`config.mk`:
```
export PLATFORM = asap7
export DESIGN_NAME = seg7_scan_driver
export DESIGN_NICKNAME = d
export VERILOG_FILES = /design/src/rtl/seg7_pkg.sv /design/src/rtl/seg7_hex_decode.sv /design/src/rtl/seg7_scan_driver.sv
export SDC_FILE = /design/constraint.sdc
export NUM_CORES = 1
export LEC_CHECK = 0
export BUFFER_PORTS_ARGS = -buffer_cell BUFx4_ASAP7_75t_R
export CAP_MARGIN = 40
export CORE_MARGIN = 1
export CORE_UTILIZATION = 60
export CORNER = WC
export DETAILED_ROUTE_END_ITERATION = 8
export PLACE_DENSITY = 0.86
export SYNTH_ARGS = -nofsm -noshare
export SYNTH_HDL_FRONTEND = slang
export SYNTH_SLANG_ARGS = --single-unit
```
`constraint.sdc`:
```
# times in ps, capacitances in fF
create_clock -name clk -period 803 [get_ports clk]
set_clock_uncertainty 5 [all_clocks]
set_input_delay 160.6 -clock clk [delete_from_list [all_inputs] [get_ports clk]]
set_output_delay 160.6 -clock clk [all_outputs]
set_load 1 [all_outputs]
```
`src/rtl/seg7_pkg.sv`:
```
// Shared definitions for the 7-segment scan driver: the blank segment code,
// the active-low hex glyph table and a lookup helper.
package seg7_pkg;

  // All segments off (active-low), bit order {g,f,e,d,c,b,a}.
  localparam logic [6:0] SEG_OFF = 7'h7F;

  // Active-low glyphs for 0..F, entry n selected as SEG_GLYPHS[n].
  // Lower-case b and d keep them distinguishable from 8 and 0.
  localparam logic [15:0][6:0] SEG_GLYPHS = {
    7'b0001110,  // F
    7'b0000110,  // E
    7'b0100001,  // d
    7'b1000110,  // C
    7'b0000011,  // b
    7'b0001000,  // A
    7'b0010000,  // 9
    7'b0000000,  // 8
    7'b1111000,  // 7
    7'b0000010,  // 6
    7'b0010010,  // 5
    7'b0011001,  // 4
    7'b0110000,  // 3
    7'b0100100,  // 2
    7'b1111001,  // 1
    7'b1000000   // 0
  };

  // Nibble to active-low segment pattern.
  function automatic logic [6:0] seg7_hex(input logic [3:0] nibble);
    return SEG_GLYPHS[nibble];
  endfunction

endpackage

```
`src/rtl/seg7_hex_decode.sv`:
```
// Combinational hex nibble to active-low 7-segment decoder.
module seg7_hex_decode
  import seg7_pkg::*;
(
  input  logic [3:0] nibble,
  output logic [6:0] seg
);

  // Pure table lookup; no state.
  always_comb begin
    seg = seg7_hex(nibble);
  end

endmodule

```
`src/rtl/seg7_scan_driver.sv`:
```
// Time-multiplexed driver for an N-digit common-anode 7-segment display.
// A prescaler produces PWM ticks; each digit owns a slot of 2**PWM_BITS
// ticks whose first tick is dark dead-time against ghosting. Display inputs
// are snapshotted once per frame so a frame never shows mixed data.
// Optional build macro: LEADING_ZERO_BLANK_EN (darken digits above the most
// significant nonzero nibble; digit 0 always shows).
//
// frame_start is a strobe, not a handshake: it is high for exactly one clk
// cycle, the first cycle of every frame (index 0, PWM step 0, prescaler 0),
// and the inputs present in that cycle are the ones captured for the frame.
// There is no back-pressure; the consumer simply observes the pulse.
module seg7_scan_driver
  import seg7_pkg::*;
#(
  parameter int NUM_DIGITS = 4,
  parameter int CLK_DIV    = 50000,
  parameter int PWM_BITS   = 4
) (
  input  logic                      clk,
  input  logic                      clr,
  input  logic [4*NUM_DIGITS-1:0]   value,
  input  logic [NUM_DIGITS-1:0]     dp_in,
  input  logic [NUM_DIGITS-1:0]     blank,
  input  logic [PWM_BITS-1:0]       brightness,
  output logic [6:0]                a_to_g,
  output logic                      dp,
  output logic [NUM_DIGITS-1:0]     an,
  output logic                      frame_start
);

  localparam int IDX_W = (NUM_DIGITS > 1) ? $clog2(NUM_DIGITS) : 1;
  localparam int PRE_W = $clog2(CLK_DIV);

  localparam logic [PRE_W-1:0]    PRE_LAST  = PRE_W'(CLK_DIV - 1);
  localparam logic [PWM_BITS-1:0] STEP_LAST = '1;
  localparam logic [IDX_W-1:0]    IDX_LAST  = IDX_W'(NUM_DIGITS - 1);

  // Scan state.
  logic [PRE_W-1:0]    pre_cnt;
  logic [PWM_BITS-1:0] step;
  logic [IDX_W-1:0]    idx;

  // Frame snapshot of the display inputs.
  logic [4*NUM_DIGITS-1:0] value_s;
  logic [NUM_DIGITS-1:0]   dp_s;
  logic [NUM_DIGITS-1:0]   blank_s;
  logic [PWM_BITS-1:0]     bright_s;

  // Derived timing events.
  logic tick;
  logic step_wrap;
  logic frame_first;

  // Per-digit display enable after leading-zero suppression.
  logic [NUM_DIGITS-1:0] keep;

  // Selected-digit view of the snapshot.
  logic [3:0]            sel_nib;
  logic                  sel_dp;
  logic                  sel_blank;
  logic                  sel_keep;
  logic                  lit;
  logic [6:0]            dec_seg;
  logic [NUM_DIGITS-1:0] an_next;

  assign tick        = (pre_cnt == PRE_LAST);
  assign step_wrap   = tick && (step == STEP_LAST);
  assign frame_first = (pre_cnt == '0) && (step == '0) && (idx == '0);

  // Gated by clr so the strobe stays low while the scan is held in reset.
  assign frame_start = frame_first && !clr;

  // Prescaler: counts 0..CLK_DIV-1, tick on the terminal count.
  always_ff @(posedge clk) begin
    if (clr) begin
      pre_cnt <= '0;
    end else if (tick) begin
      pre_cnt <= '0;
    end else begin
      pre_cnt <= pre_cnt + PRE_W'(1);
    end
  end

  // PWM step: advances once per tick and wraps naturally at 2**PWM_BITS.
  always_ff @(posedge clk) begin
    if (clr) begin
      step <= '0;
    end else if (tick) begin
      step <= step + PWM_BITS'(1);
    end
  end

  // Digit index: advances when the PWM step wraps, NUM_DIGITS-1 -> 0.
  always_ff @(posedge clk) begin
    if (clr) begin
      idx <= '0;
    end else if (step_wrap) begin
      idx <= (idx == IDX_LAST) ? '0 : idx + IDX_W'(1);
    end
  end

  // Snapshot: loaded in the first cycle of each frame, including the first
  // cycle after clr releases, since reset leaves the scan at that point.
  always_ff @(posedge clk) begin
    if (clr) begin
      value_s  <= '0;
      dp_s     <= '0;
      blank_s  <= '0;
      bright_s <= '0;
    end else if (frame_first) begin
      value_s  <= value;
      dp_s     <= dp_in;
      blank_s  <= blank;
      bright_s <= brightness;
    end
  end

`ifdef LEADING_ZERO_BLANK_EN
  // A digit is kept if it or any more significant nibble is nonzero;
  // digit 0 is always kept so a zero value still shows a single "0".
  always_comb begin
    logic any_above;
    keep      = '0;
    any_above = 1'b0;
    for (int i = NUM_DIGITS - 1; i >= 0; i--) begin
      any_above = any_above | (|value_s[4*i +: 4]);
      keep[i]   = any_above || (i == 0);
    end
  end
`else
  // Without suppression every digit is eligible; blank_s still applies.
  always_comb begin
    keep = '1;
  end
`endif

  // Select the current digit's nibble, dp, blank and keep bits.
  always_comb begin
    sel_nib   = '0;
    sel_dp    = 1'b0;
    sel_blank = 1'b0;
    sel_keep  = 1'b0;
    for (int i = 0; i < NUM_DIGITS; i++) begin
      if (idx == IDX_W'(i)) begin
        sel_nib   = value_s[4*i +: 4];
        sel_dp    = dp_s[i];
        sel_blank = blank_s[i];
        sel_keep  = keep[i];
      end
    end
  end

  // Lit rule: step 0 is dead-time; steps 1..bright_s are on.
  always_comb begin
    lit = (step != '0) && (step <= bright_s) && !sel_blank && sel_keep;
  end

  // Active-low anode vector: at most one bit low, only while lit.
  always_comb begin
    an_next = '1;
    for (int i = 0; i < NUM_DIGITS; i++) begin
      if (lit && (idx == IDX_W'(i))) begin
        an_next[i] = 1'b0;
      end
    end
  end

  seg7_hex_decode u_hex_decode (
    .nibble (sel_nib),
    .seg    (dec_seg)
  );

  // Output registers: one clk behind the scan state, dark in reset.
  always_ff @(posedge clk) begin
    if (clr || !lit) begin
      a_to_g <= SEG_OFF;
      dp     <= 1'b1;
      an     <= '1;
    end else begin
      a_to_g <= dec_seg;
      dp     <= ~sel_dp;
      an     <= an_next;
    end
  end

endmodule

```
`asap7_excerpts/config.mk`:
```
# Excerpt of asap7/config.mk
# The design's config.mk overrides what is set with ?=.
export DONT_USE_CELLS          = *x1p*_ASAP7* *xp*_ASAP7*
export DONT_USE_CELLS          += SDF* ICG*
export MIN_ROUTING_LAYER       ?= M2
export MIN_CLK_ROUTING_LAYER   ?= M4
export MAX_ROUTING_LAYER       ?= M7
```
`asap7_excerpts/tech.lef`:
```
# Excerpt of asap7/lef/asap7_tech_1x_201209.lef
LAYER M2
  TYPE ROUTING ;
  DIRECTION HORIZONTAL ;
  WIDTH 0.018 ;
  PITCH 0.045 0.036 ;
END M2
LAYER M3
  TYPE ROUTING ;
  DIRECTION VERTICAL ;
  PITCH 0.036 ;
  WIDTH 0.018 ;
END M3
LAYER M4
  TYPE ROUTING ;
  DIRECTION HORIZONTAL ;
  PITCH 0.048 ;
  WIDTH 0.024 ;
END M4
LAYER M5
  TYPE ROUTING ;
  DIRECTION VERTICAL ;
  PITCH 0.048 ;
  WIDTH 0.024 ;
END M5
LAYER M6
  TYPE ROUTING ;
  DIRECTION HORIZONTAL ;
  PITCH 0.064 ;
  WIDTH 0.032 ;
END M6
LAYER M7
  TYPE ROUTING ;
  DIRECTION VERTICAL ;
  PITCH 0.064 ;
  WIDTH 0.032 ;
  TYPE ROUTING ;
  DIRECTION VERTICAL ;
END M7
# Excerpt of asap7/lef/asap7sc7p5t_28_R_1x_220121a.lef
SITE asap7sc7p5t
  CLASS CORE ;
  SIZE 0.054 BY 0.270 ;
END asap7sc7p5t
```
`asap7_excerpts/setRC.tcl`:
```
# Excerpt of asap7/setRC.tcl
# Resistance in kohm and capacitance in fF, per um of wire. Final timing uses extracted values instead.
set_layer_rc -layer M2 -resistance 4.62311E-02 -capacitance 1.84542E-01
set_layer_rc -layer M3 -resistance 3.63251E-02 -capacitance 1.53955E-01
set_layer_rc -layer M4 -resistance 2.03083E-02 -capacitance 1.89434E-01
set_layer_rc -layer M5 -resistance 1.93005E-02 -capacitance 1.71593E-01
set_layer_rc -layer M6 -resistance 1.18619E-02 -capacitance 1.76146E-01
set_layer_rc -layer M7 -resistance 1.25311E-02 -capacitance 1.47030E-01
set_wire_rc -signal -resistance 3.23151E-02 -capacitance 1.73323E-01
set_wire_rc -clock -resistance 5.13971E-02 -capacitance 1.44549E-01
```
`asap7_excerpts/cells.lib`:
```
/* An excerpt, not the whole library; the values are those that the flow read. Cells: for some kinds
   of gate, the type with the most instances after synthesis of run 1. Some cells of the worst setup
   path after synthesis of run 1 are included. Some of that path's arcs have their delay table, with
   only the index points near the path's slews and loads. Of an arc's conditions, only those that
   set its delay on the path are kept. Further tables are examples, with their first few index
   points only. All files have the units and conditions of the first. Other cells, attributes and
   tables are omitted. */
/* asap7/lib/NLDM/asap7sc7p5t_INVBUF_RVT_SS_nldm_220122.lib.gz */
library (asap7sc7p5t_INVBUF_RVT_SS_nldm_211120) {
  delay_model : table_lookup;
  capacitive_load_unit (1,ff);
  leakage_power_unit : "1pW";
  time_unit : "1ps";
  voltage_unit : "1V";
  input_threshold_pct_fall : 50;
  input_threshold_pct_rise : 50;
  nom_temperature : 100;
  nom_voltage : 0.63;
  output_threshold_pct_fall : 50;
  output_threshold_pct_rise : 50;
  slew_lower_threshold_pct_fall : 10;
  slew_lower_threshold_pct_rise : 10;
  slew_upper_threshold_pct_fall : 90;
  slew_upper_threshold_pct_rise : 90;
  operating_conditions (PVT_0P63V_100C) {
    process : 1;
    temperature : 100;
    voltage : 0.63;
  }
  lu_table_template (delay_template_7x7_x1) {
    variable_1 : input_net_transition;
    variable_2 : total_output_net_capacitance;
  }
  cell (BUFx2_ASAP7_75t_R) {
    area : 0.0729;
    leakage_power () {
      value : 1885.9;
    }
    pin (Y) {
      direction : output;
      function : "A";
    }
    pin (A) {
      direction : input;
      capacitance : 0.5065;
      rise_capacitance : 0.5065;
      fall_capacitance : 0.506375;
    }
  }
  cell (BUFx6f_ASAP7_75t_R) {
    area : 0.1458;
    pin (Y) {
      direction : output;
      function : "A";
      timing () {
        related_pin : "A";
        timing_sense : positive_unate;
        timing_type : combinational;
        cell_fall (delay_template_7x7_x1) {
          index_1 ("10, 20, 40");
          index_2 ("2.88, 5.76, 11.52");
          values ( \
            "25.3251, 28.6431, 34.2268", \
            "28.8082, 32.1925, 37.8381", \
            "35.6888, 39.0962, 44.7122" \
          );
        }
      }
    }
    pin (A) {
      direction : input;
      capacitance : 1.11924;
      rise_capacitance : 1.11924;
      fall_capacitance : 1.11802;
    }
  }
}
/* asap7/lib/NLDM/asap7sc7p5t_OA_RVT_SS_nldm_211120.lib.gz */
library (asap7sc7p5t_OA_RVT_SS_nldm_211120) {
  cell (OA211x2_ASAP7_75t_R) {
    area : 0.11664;
    leakage_power () {
      value : 2244.72;
    }
    pin (Y) {
      direction : output;
      function : "(A1 * B * C) + (A2 * B * C)";
    }
    pin (A1) {
      direction : input;
      capacitance : 0.452518;
      rise_capacitance : 0.450054;
      fall_capacitance : 0.452518;
    }
    pin (A2) {
      direction : input;
      capacitance : 0.481403;
      rise_capacitance : 0.481403;
      fall_capacitance : 0.480953;
    }
    pin (B) {
      direction : input;
      capacitance : 0.364942;
      rise_capacitance : 0.364942;
      fall_capacitance : 0.359935;
    }
    pin (C) {
      direction : input;
      capacitance : 0.375156;
      rise_capacitance : 0.375156;
      fall_capacitance : 0.368269;
    }
  }
}
/* asap7/lib/NLDM/asap7sc7p5t_SEQ_RVT_SS_nldm_220123.lib */
library (asap7sc7p5t_SEQ_RVT_SS_nldm_220123) {
  lu_table_template (delay_template_7x7) {
    variable_1 : input_net_transition;
    variable_2 : total_output_net_capacitance;
  }
  power_lut_template (passive_power_template_7x1) {
    variable_1 : input_transition_time;
  }
  cell (DFFHQNx1_ASAP7_75t_R) {
    area : 0.2916;
    leakage_power () {
      value : 3148.24;
    }
    pin (QN) {
      direction : output;
      function : "IQN";
      timing () {
        related_pin : "CLK";
        timing_sense : non_unate;
        timing_type : rising_edge;
        cell_fall (delay_template_7x7) {
          index_1 ("5, 10, 20");
          index_2 ("1.44, 2.88, 5.76, 11.52");
          values ( \
            "77.2515, 90.3294, 109.369, 140.568", \
            "79.0601, 92.1511, 111.196, 142.39", \
            "82.6789, 95.7604, 114.813, 145.952" \
          );
        }
      }
    }
    pin (CLK) {
      direction : input;
      capacitance : 0.446638;
      rise_capacitance : 0.446567;
      fall_capacitance : 0.446638;
      internal_power () {
        when : "(!D * !QN)";
        fall_power (passive_power_template_7x1) {
          index_1 ("5, 10");
          values ( \
            "0.451302, 0.449199" \
          );
        }
      }
    }
    pin (D) {
      direction : input;
      capacitance : 0.524726;
      rise_capacitance : 0.524726;
      fall_capacitance : 0.518657;
    }
    ff (IQN,IQNN) {
      clocked_on : "CLK";
      next_state : "!D";
    }
  }
}
/* asap7/lib/NLDM/asap7sc7p5t_SIMPLE_RVT_SS_nldm_211120.lib.gz */
library (asap7sc7p5t_SIMPLE_RVT_SS_nldm_211120) {
  lu_table_template (delay_template_7x7_x1) {
    variable_1 : input_net_transition;
    variable_2 : total_output_net_capacitance;
  }
  power_lut_template (power_template_7x7_x1) {
    variable_1 : input_transition_time;
    variable_2 : total_output_net_capacitance;
  }
  cell (NAND2x1_ASAP7_75t_R) {
    area : 0.08748;
    leakage_power () {
      value : 1019.9;
    }
    pin (Y) {
      direction : output;
      function : "(!A) + (!B)";
      internal_power () {
        related_pin : "B";
        rise_power (power_template_7x7_x1) {
          index_1 ("5, 10, 20");
          index_2 ("0.72, 1.44, 2.88");
          values ( \
            "0.154834, 0.159677, 0.1632", \
            "0.148475, 0.154539, 0.158739", \
            "0.143537, 0.146808, 0.152931" \
          );
        }
      }
    }
    pin (A) {
      direction : input;
      capacitance : 0.924899;
      rise_capacitance : 0.924899;
      fall_capacitance : 0.89242;
    }
    pin (B) {
      direction : input;
      capacitance : 0.924444;
      rise_capacitance : 0.924352;
      fall_capacitance : 0.924444;
    }
  }
  cell (OR3x1_ASAP7_75t_R) {
    area : 0.08748;
    pin (Y) {
      direction : output;
      function : "(A) + (B) + (C)";
      timing () {
        related_pin : "A";
        timing_sense : positive_unate;
        timing_type : combinational;
        cell_fall (delay_template_7x7_x1) {
          index_1 ("5, 10, 20");
          index_2 ("2.88, 5.76, 11.52");
          values ( \
            "54.8203, 70.3233, 98.9317", \
            "55.5728, 71.062, 99.6926", \
            "57.772, 73.2835, 101.901" \
          );
        }
      }
    }
    pin (A) {
      direction : input;
      capacitance : 0.549179;
      rise_capacitance : 0.549179;
      fall_capacitance : 0.548439;
    }
    pin (B) {
      direction : input;
      capacitance : 0.510903;
      rise_capacitance : 0.504309;
      fall_capacitance : 0.510903;
    }
    pin (C) {
      direction : input;
      capacitance : 0.511424;
      rise_capacitance : 0.50249;
      fall_capacitance : 0.511424;
    }
  }
  cell (XOR2x2_ASAP7_75t_R) {
    area : 0.16038;
    pin (Y) {
      direction : output;
      function : "(A * !B) + (!A * B)";
      timing () {
        related_pin : "B";
        timing_sense : negative_unate;
        timing_type : combinational;
        when : "A";
        cell_rise (delay_template_7x7_x1) {
          index_1 ("20, 40");
          index_2 ("1.44, 2.88");
          values ( \
            "53.2917, 59.2748", \
            "59.9333, 65.8999" \
          );
        }
      }
    }
    pin (A) {
      direction : input;
      capacitance : 0.847255;
      rise_capacitance : 0.783507;
      fall_capacitance : 0.847255;
    }
    pin (B) {
      direction : input;
      capacitance : 0.901156;
      rise_capacitance : 0.901156;
      fall_capacitance : 0.893152;
    }
  }
}
```
Cells and area after synthesis of run 1, for the excerpt's cell types

Cells by type:

| cell type                     | number | area of all instances (um^2) |
|---|---|---|
| DFFHQNx1                      | 62     | 18.079 |
| NAND2x1                       | 51     | 4.461 |
| BUFx2                         | 38     | 2.770 |
| OA211x2                       | 36     | 4.199 |
| OR3x1                         | 15     | 1.312 |
| XOR2x2                        | 3      | 0.481 |
| BUFx6f                        | 1      | 0.146 |
| types not in the excerpt (26) | 135    | 12.787 |
| all cells                     | 341    | 44.236 |

Slew, load and delay along the worst setup path after synthesis of run 1

No wires, ideal clock.

Path type: register -> register
Launch clock arrival: 0.0 ps

Arcs:

| cell type | pins    | transitions | slew at the input (ps) | fanout | load (fF) | arc delay (ps) |
|---|---|---|---|---|---|---|
| DFFHQNx1  | CLK->QN | rise->fall  | 0.0                    | 6      | 3.90      | 95.3 |
| OR4x1     | A->Y    | fall->fall  | 64.5                   | 1      | 1.12      | 66.9 |
| BUFx6f    | A->Y    | fall->fall  | 27.4                   | 9      | 5.75      | 34.8 |
| OR3x1     | A->Y    | fall->fall  | 17.2                   | 6      | 3.42      | 60.1 |
| OR5x1     | E->Y    | fall->fall  | 44.9                   | 2      | 1.39      | 84.0 |
| XOR2x2    | B->Y    | fall->rise  | 34.0                   | 1      | 0.91      | 55.8 |
| AND2x4    | B->Y    | rise->rise  | 16.5                   | 1      | 0.52      | 26.0 |

Arrival: 422.8 ps
Data required time: 770.4 ps
Path slack: 347.6 ps

==> qor.csv, run 1 <==
stage;metric;value;unit
global_route;pin count of the biggest net entering global routing;57;
detailed_routing;detailed-route DRC error count;0;
cells_and_area;Final nets;383;
cts;total CTS buffers;9;
cts;clock sink count;62;
worst_setup_path;crit path launch type;register;
die;Core Rows;31;
cts;CTS tree;built;
timing;period utilization;0.8033;
timing;Setup TNS;0;ps
global_route;GR Util M3;0.1365;
timing;Max-slew headroom;0.2135;
worst_setup_path;slowest cell delay on critical path;191;ps
detailed_routing;Via density;6.895;
placed_design;port bufs;42;
placed_design;hpwl dp;484.3;um
timing;Slew @ Worst Pin;251.7;ps
detailed_routing;DR pass1 iterations;4;
synth;post-synth cell types;33;
cells_and_area;Post-Layout Cell Count;419;
die;Initial Util;0.6194;
global_route;number of global-route vias before repair;2667;
synth;Mapped Avg Cell Area;0.1297;um^2
cts;Clock transition at path regs;45;ps
worst_setup_path;Crit Path Max Fanout;22;
placed_design;gp weighted congestion;0.5768;
die;floorplan die height;10.59;um
worst_setup_path;CP Class;reg -> out;
timing;min Tclk post-route;645.0;ps
die;die area;112.1;um^2
cts;clk buf depth;2;
placed_design;Post-Place Cells;404;
cts;Clock Latency Late Sink;94;ps
power_and_ir_drop;leakage power;594.6;nW
cells_and_area;Post-Layout Inst Area;48.83;um^2
worst_setup_path;CP endpoint kind;output pin;
die;Top Ports;43;
timing;RSZ-0062 raised after global routing;no;
detailed_routing;via count;2889;
cts;CTS H-Tree Depth;3;
synth;share of the synthesized area in the top cell type;0.4087;
cells_and_area;Antenna diodes;0;
timing;Final Worst Setup Slack;158.0;ps
flow_run;max_cap viols;0;
detailed_routing;final WL;687;um
worst_setup_path;arrival time of the worst setup path;479;ps
global_route;grt total ovfl;0;
worst_setup_path;CP required;637;ps
detailed_routing;WL per Instance;1.640;um
global_route;busiest layer in global routing;M2;
timing;setup violators final;0;
status;status;complete, no violations;
synth;syn nets;371;
worst_setup_path;slowest library cell on the worst path;DFFHQNx1;
synth;sequential share of the synthesized area;0.4087;
global_route;global-route wire length before repair;1159;um
worst_setup_path;CP cell instances;AND4x1, NAND2x1, OR3x1, NOR2x1, BUFx4;
cells_and_area;fraction of layout cells with a size suffix above 1;0.3838;
global_route;GR Util M4;0.02758;
cts;CTS root buf;BUFx2;
synth;Synth warnings;1;
synth;register bit total from synthesis;62;
cts;number of post-CTS setup repair buffers;0;
timing;Slew Viols, Final;0;
synth;most numerous cell in the Yosys netlist;DFFHQNx1;
synth;Commonest cells post-synth;DFFHQNx1, NAND2x1, BUFx2;
placed_design;Placed Area;47.17;um^2
cts;post-cts resize count;0;
synth;Post-synth ARST share;0;
worst_hold_path;worst min path class;reg -> reg;
synth;Synth area leader;DFFHQNx1;
synth;ys flop type;DFFHQNx1;
die;DIE WIDTH;10.59;um
global_route;M2 GRT Util;0.1951;
synth;largest cells by area after synthesis;DFFHQNx1, NAND2x1, OA211x2;
placed_design;Post-Place Worst Slack;239.8;ps
detailed_routing;Starting DRT DRC Count;82;
timing;f_max;1550;MHz
power_and_ir_drop;Peak VDD IR;1.038;mV
cells_and_area;Syn-to-layout area delta;10.38;%
cts;cts hold-fix bufs;0;
global_route;GRT Util Overall;0.07956;
timing;Fin. Hold Viols;0;
power_and_ir_drop;Pwr Density;3293;nW/um^2
timing;hold_ws;97.88;ps
synth;Syn Std Cell Area;44.24;um^2
die;total core area;71.41;um^2
synth;Gate Count Post-Synth;341;
detailed_routing;Antenna Nets Post-Route;0;
## per-layer routing
metal / up-vias / wire length [um]
M6: 0 / 0
M3: 164 / 301
M2: 1515 / 292
M7: - / 0
M4: 25 / 70
M1: 1185 / -
M5: 0 / 23
## path summary, 6_finish.rpt
check	from	to	slack, ps	cells past startpoint
worst max register to register	idx[1]$_SDFFE_PP0P_	a_to_g[3]$_SDFF_PP1_	230	5
worst min register to register	pre_cnt[3]$_SDFF_PP0_	pre_cnt[3]$_SDFF_PP0_	98	2
worst min-delay path	pre_cnt[3]$_SDFF_PP0_	pre_cnt[3]$_SDFF_PP0_	98	2
worst max-delay path	idx[1]$_SDFFE_PP0P_	frame_start	158	5
## sequential cells by signal, indices dropped and copies added, names as in the netlist
signal    count
a_to_g        7
an            4
blank_s       4
bright_s      4
dp            1
dp_s          4
idx           2
pre_cnt      16
step          4
value_s      16
## layout by cell type (no fill, tap or decap), drive strengths merged, types with 6 or more instances in the layout
master,count
OR2,9
AND4,7
BUF,58
OR4,6
OA211,36
DFFHQN,62
AND2,16
NAND2,51
INV,27
NOR2,6
OR3,15
AND3,23
AO21,8
## critical path, delay by kind of cell, from the launching register on
family	cells	cell delay, ps
DFF	1	191
and+or+nand+nor	4	161
buffers and inverters	1	35
## kinds of logic (layout without fill, tap and decap cells)
group                    count (synthesis)  count (layout)  share of synthesized area
AO/OA/AOI/OAI                           66              66                     0.1879
XOR/XNOR                                 4               4                    0.01450
AND/OR/NAND/NOR                        139             139                     0.2844
adder cells (fa/ha/maj)                  1               1                   0.002966
flip-flops                              62              62                     0.4087
buffers and inverters                   69              85                     0.1015
## per-stage QoR
stage            util  power [mW]
2_1_floorplan       -      0.1103
3_3_place_gp   0.6605      0.1110
3_5_place_dp   0.6605      0.1112
4_1_cts        0.6837      0.1608
5_1_grt        0.6837      0.1649
6_report       0.6837      0.1608
## area by class of cell
cell class                      instances  area [um^2]
Timing Repair Buffer                   44        4.447
Clock buffer                           14        1.589
Fill cell                             368        22.58
Clock inverter                          1      0.07290
Tap cell                               62        1.808
Inverter                               26        1.166
Multi-Input combinational cell        210        21.67
Sequential cell                        62        18.08
## power by group
group | switching, mW | internal (mW) | leakage (nW)
clock network | 0.0251 | 0.0272 | 28.4
logic | 0.0117 | 0.0148 | 390
registers | 0.00367 | 0.0776 | 176
total | 0.0405 | 0.120 | 595
(Power assumes the default switching activity.)
==> run 2: changes to the inputs <==
--- a/config.mk
+++ b/config.mk
@@ -5,13 +5,14 @@
 export SDC_FILE = /design/constraint.sdc
 export NUM_CORES = 1
 export LEC_CHECK = 0
+export ABC_AREA = 1
 export BUFFER_PORTS_ARGS = -buffer_cell BUFx4_ASAP7_75t_R
 export CAP_MARGIN = 40
 export CORE_MARGIN = 1
 export CORE_UTILIZATION = 60
 export CORNER = WC
 export DETAILED_ROUTE_END_ITERATION = 8
-export PLACE_DENSITY = 0.86
+export PLACE_DENSITY = 0.85
 export SYNTH_ARGS = -nofsm -noshare
 export SYNTH_HDL_FRONTEND = slang
 export SYNTH_SLANG_ARGS = --single-unit
==> constraint.sdc (replaced) <==
# times in ps, capacitances in fF
create_clock -name clk -period 610 [get_ports clk]
set_clock_uncertainty 5 [all_clocks]
set_input_delay 122 -clock clk [delete_from_list [all_inputs] [get_ports clk]]
set_output_delay 122 -clock clk [all_outputs]
set_load 1 [all_outputs]
==> run 2 against run 1 <==
  * Worst setup slack got worse by 93 ps
  * Critical endpoint unchanged
  * Global-route usage grew 0.43 points
  * Sequential cell count stayed put
  * Sequential power grew 25%
  * Final cell count up 27%
  * Largest cell class unchanged
  * Routed wire length grew 23%
==> qor.csv, run 2 <==
stage;metric;value;unit;change
status;status;complete, no violations;;
global_route;global-route wire length before repair;1466;um;+26%
synth;Compound-Gate Fraction of Synth Area;0.1848;;-0.003056
synth;simple-gate share of the synthesized area;0.3821;;+0.09762
timing;Slew Viols, Final;0;;unchanged
synth;sequential share of the synthesized area;0.3350;;-0.07366
global_route;GRT Util Overall;0.08387;;+0.004306
timing;setup violators final;0;;unchanged
synth;share of the synthesized area in the top cell type;0.3350;;-0.07366
power_and_ir_drop;Sw Share;0.2799;;+0.02800
placed_design;port bufs;42;;unchanged
timing;min Tclk post-route;545.3;ps;
synth;Synth area leader;DFFHQNx1;;
synth;Adder-Cell Fraction of Synth Area;0;;-0.002966
detailed_routing;M2 wire length;308;um;+5.5%
detailed_routing;final WL;843;um;+23%
power_and_ir_drop;Reg power frac;0.523;;+0.016
cts;CTS root buf;BUFx2;;
global_route;pin count of the biggest net entering global routing;42;;-26%
detailed_routing;WL per Instance;1.588;um;-3.2%
placed_design;Placed Area;59.14;um^2;+25%
detailed_routing;Antenna Nets Post-Route;0;;unchanged
detailed_routing;detailed-route DRC error count;0;;unchanged
synth;ys flop type;DFFHQNx1;;
die;total core area;86.75;um^2;+21%
cts;clk buf depth;2;;unchanged
placed_design;hpwl dp;651.8;um;+35%
synth;register bit total from synthesis;62;;unchanged
worst_setup_path;CP Class;reg -> out;;
cts;post-cts resize count;0;;unchanged
power_and_ir_drop;Internal Power;0.1403;mW;+17%
global_route;number of global-route vias before repair;3300;;+24%
cts;Clock transition at path regs;47;ps;+2 ps
flow_run;max_cap viols;0;;unchanged
die;floorplan die height;11.48;um;+8.5%
synth;Synth warnings;1;;unchanged
timing;RSZ-0062 raised after global routing;no;;
power_and_ir_drop;leakage power;727.7;nW;+22%
detailed_routing;Starting DRT DRC Count;31;;-62%
power_and_ir_drop;Peak VDD IR;1.297;mV;+25%
power_and_ir_drop;Switch Pwr;0.05480;mW;+35%
global_route;grt total ovfl;0;;unchanged
worst_setup_path;CP required;483;ps;-154 ps
power_and_ir_drop;combinational share of power;0.179;;+0.012
timing;Max-slew headroom;0.2153;;+0.001828
cells_and_area;Post-Layout Inst Area;60.46;um^2;+24%
cells_and_area;Final nets;490;;+28%
cts;clock sink count;62;;unchanged
placed_design;gp weighted congestion;0.5364;;-7.0%
synth;Syn Std Cell Area;53.96;um^2;+22%
cts;cts hold-fix bufs;0;;unchanged
cells_and_area;biggest regs;pre_cnt: 16 flops, value_s: 16 flops, a_to_g: 7 flops;;
cts;CTS H-Tree Depth;3;;unchanged
timing;Setup TNS;0;ps;unchanged
die;die area;131.9;um^2;+18%
power_and_ir_drop;Clock power frac;0.298;;-0.028
synth;post-synth cell types;33;;unchanged
timing;Fin. Hold Viols;0;;unchanged
power_and_ir_drop;total power;0.1958;mW;+22%
worst_setup_path;CP endpoint kind;output pin;;
detailed_routing;DR pass1 iterations;2;;-2
die;DIE WIDTH;11.48;um;+8.5%
synth;Commonest cells post-synth;NAND2x1, DFFHQNx1, INVx1;;
timing;Slew @ Worst Pin;251.1;ps;-0.5851 ps
synth;syn nets;449;;+21%
synth;main combinational cell family by area after synthesis;simple AND/OR/NAND/NOR gates;;
cts;Clock Latency Late Sink;92;ps;about the same
die;Top Ports;43;;unchanged
detailed_routing;Via density;6.307;;-8.5%
power_and_ir_drop;Pwr Density;3238;nW/um^2;-1.7%
cts;CTS tree;built;;
cts;total CTS buffers;9;;unchanged
cells_and_area;commonest non-fill, non-tap cells in the layout;NAND2x1, DFFHQNx1, INVx1;;
worst_setup_path;Crit Path Max Fanout;6;;-73%
detailed_routing;via count;3349;;+16%
synth;largest cells by area after synthesis;DFFHQNx1, NAND3x1, NAND2x1;;
worst_setup_path;arrival time of the worst setup path;418;ps;-61 ps
cts;number of post-CTS setup repair buffers;0;;unchanged
detailed_routing;WL M4;53;um;-24%
timing;period utilization;0.8940;;
timing;f_max;1834;MHz;
cells_and_area;Antenna diodes;0;;unchanged
cells_and_area;fraction of layout cells with a size suffix above 1;0.2397;;-0.1440
die;Initial Util;0.6220;;+0.002583
die;Core Rows;34;;+9.7%
synth;Gate Count Post-Synth;419;;+23%
synth;most numerous cell in the Yosys netlist;NAND2x1;;
synth;Mapped Avg Cell Area;0.1288;um^2;-0.72%
synth;Post-synth ARST share;0;;unchanged
synth;xor/xnor cell area share of the yosys netlist;0.01783;;+0.003331
worst_hold_path;worst min path class;in -> reg;;
cells_and_area;Syn-to-layout area delta;12.05;%;
detailed_routing;M3 Wirelength;450;um;+50%
cells_and_area;commonest non-fill, non-tap cell in the layout;NAND2x1;;
worst_setup_path;crit path launch type;register;;
-- run 2: cell types whose count changed in the layout (fill, tap and decap cells not counted), moves of 8 or more --
cell / change
INVx1: +26
NAND3x1: +38
OR2x2: -8
NOR2x1: +27
OR3x1: -8
NAND2x1: +13
AOI21x1: +44
AND3x1: -13
OA211x2: -36
AO21x1: +12
-- run 2: cell type report --
cell class,count,area (um^2)
inverter,57,2.756
fill,483,26.29
clock buffer,14,1.327
multi-input combinational,283,31.55
sequential,62,18.08
tap,68,1.983
timing repair buffer,47,4.768
-- run 2: stage by stage --
| step | std cells | util | setup WS [ps] | hold slack [ps] |
|---|---|---|---|---|
| 6_report | 531 | 0.6970 | 64.68 | 56.48 |
| 5_1_grt | 531 | 0.6970 | 41.05 | 48.96 |
| 3_5_place_dp | 517 | 0.6817 | 93.98 | 95.26 |
| 2_1_floorplan | 419 | - | 174.0 | 86.62 |
| 3_3_place_gp | 517 | 0.6817 | 102.7 | 94.36 |
| 4_1_cts | 531 | 0.6970 | 59.79 | 54.19 |
-- run 2: kinds of logic after synthesis --
| group | Yosys count |
|---|---|
| buffers and inverters | 74 |
| flip-flops | 62 |
| AO/OA/AOI/OAI | 89 |
| AND/OR/NAND/NOR | 188 |
| XOR/XNOR | 6 |
-- run 2: worst max-delay path, cell delays in order, from the launching register on --
cell	delay (ps)
DFFHQNx1	123
NAND2x1	27
NOR2x1	33
AND3x1	43
AND5x1	59
BUFx4	39
-- run 2: path summary, 6_finish.rpt --
path                         from                       end  slack [ps]  depth (start not counted)
max reg2reg   idx[1]$_SDFFE_PP0P_      a_to_g[3]$_SDFF_PP1_          87                          9
min                           clr  bright_s[3]$_SDFFE_PP0P_          56                          2
min reg2reg  dp_s[3]$_SDFFE_PP0P_             dp$_SDFF_PP1_          88                          2
max          step[3]$_SDFFE_PP0P_               frame_start          65                          5
-- run 2: metal layers --
metal | vias up | part of all wire | track usage
M6 | 0 | 0 | 0
M4 | 32 | 0.063 | 0.02705
M7 | - | 0 | 0
M5 | 0 | 0.036 | 0.02736
M2 | 1771 | 0.37 | 0.1716
M3 | 113 | 0.53 | 0.1800
M1 | 1433 | - | -
-- run 2: power groups by stage --
stage | Combinational [mW] | Sequential (mW) | Clock [mW]
6_report | 0.0350 | 0.102 | 0.0584
5_1_grt | 0.0369 | 0.103 | 0.0620
4_1_cts | 0.0353 | 0.102 | 0.0588
3_5_place_dp | 0.0352 | 0.106 | 0
3_3_place_gp | 0.0348 | 0.106 | 0
2_1_floorplan | 0.0283 | 0.106 | 0
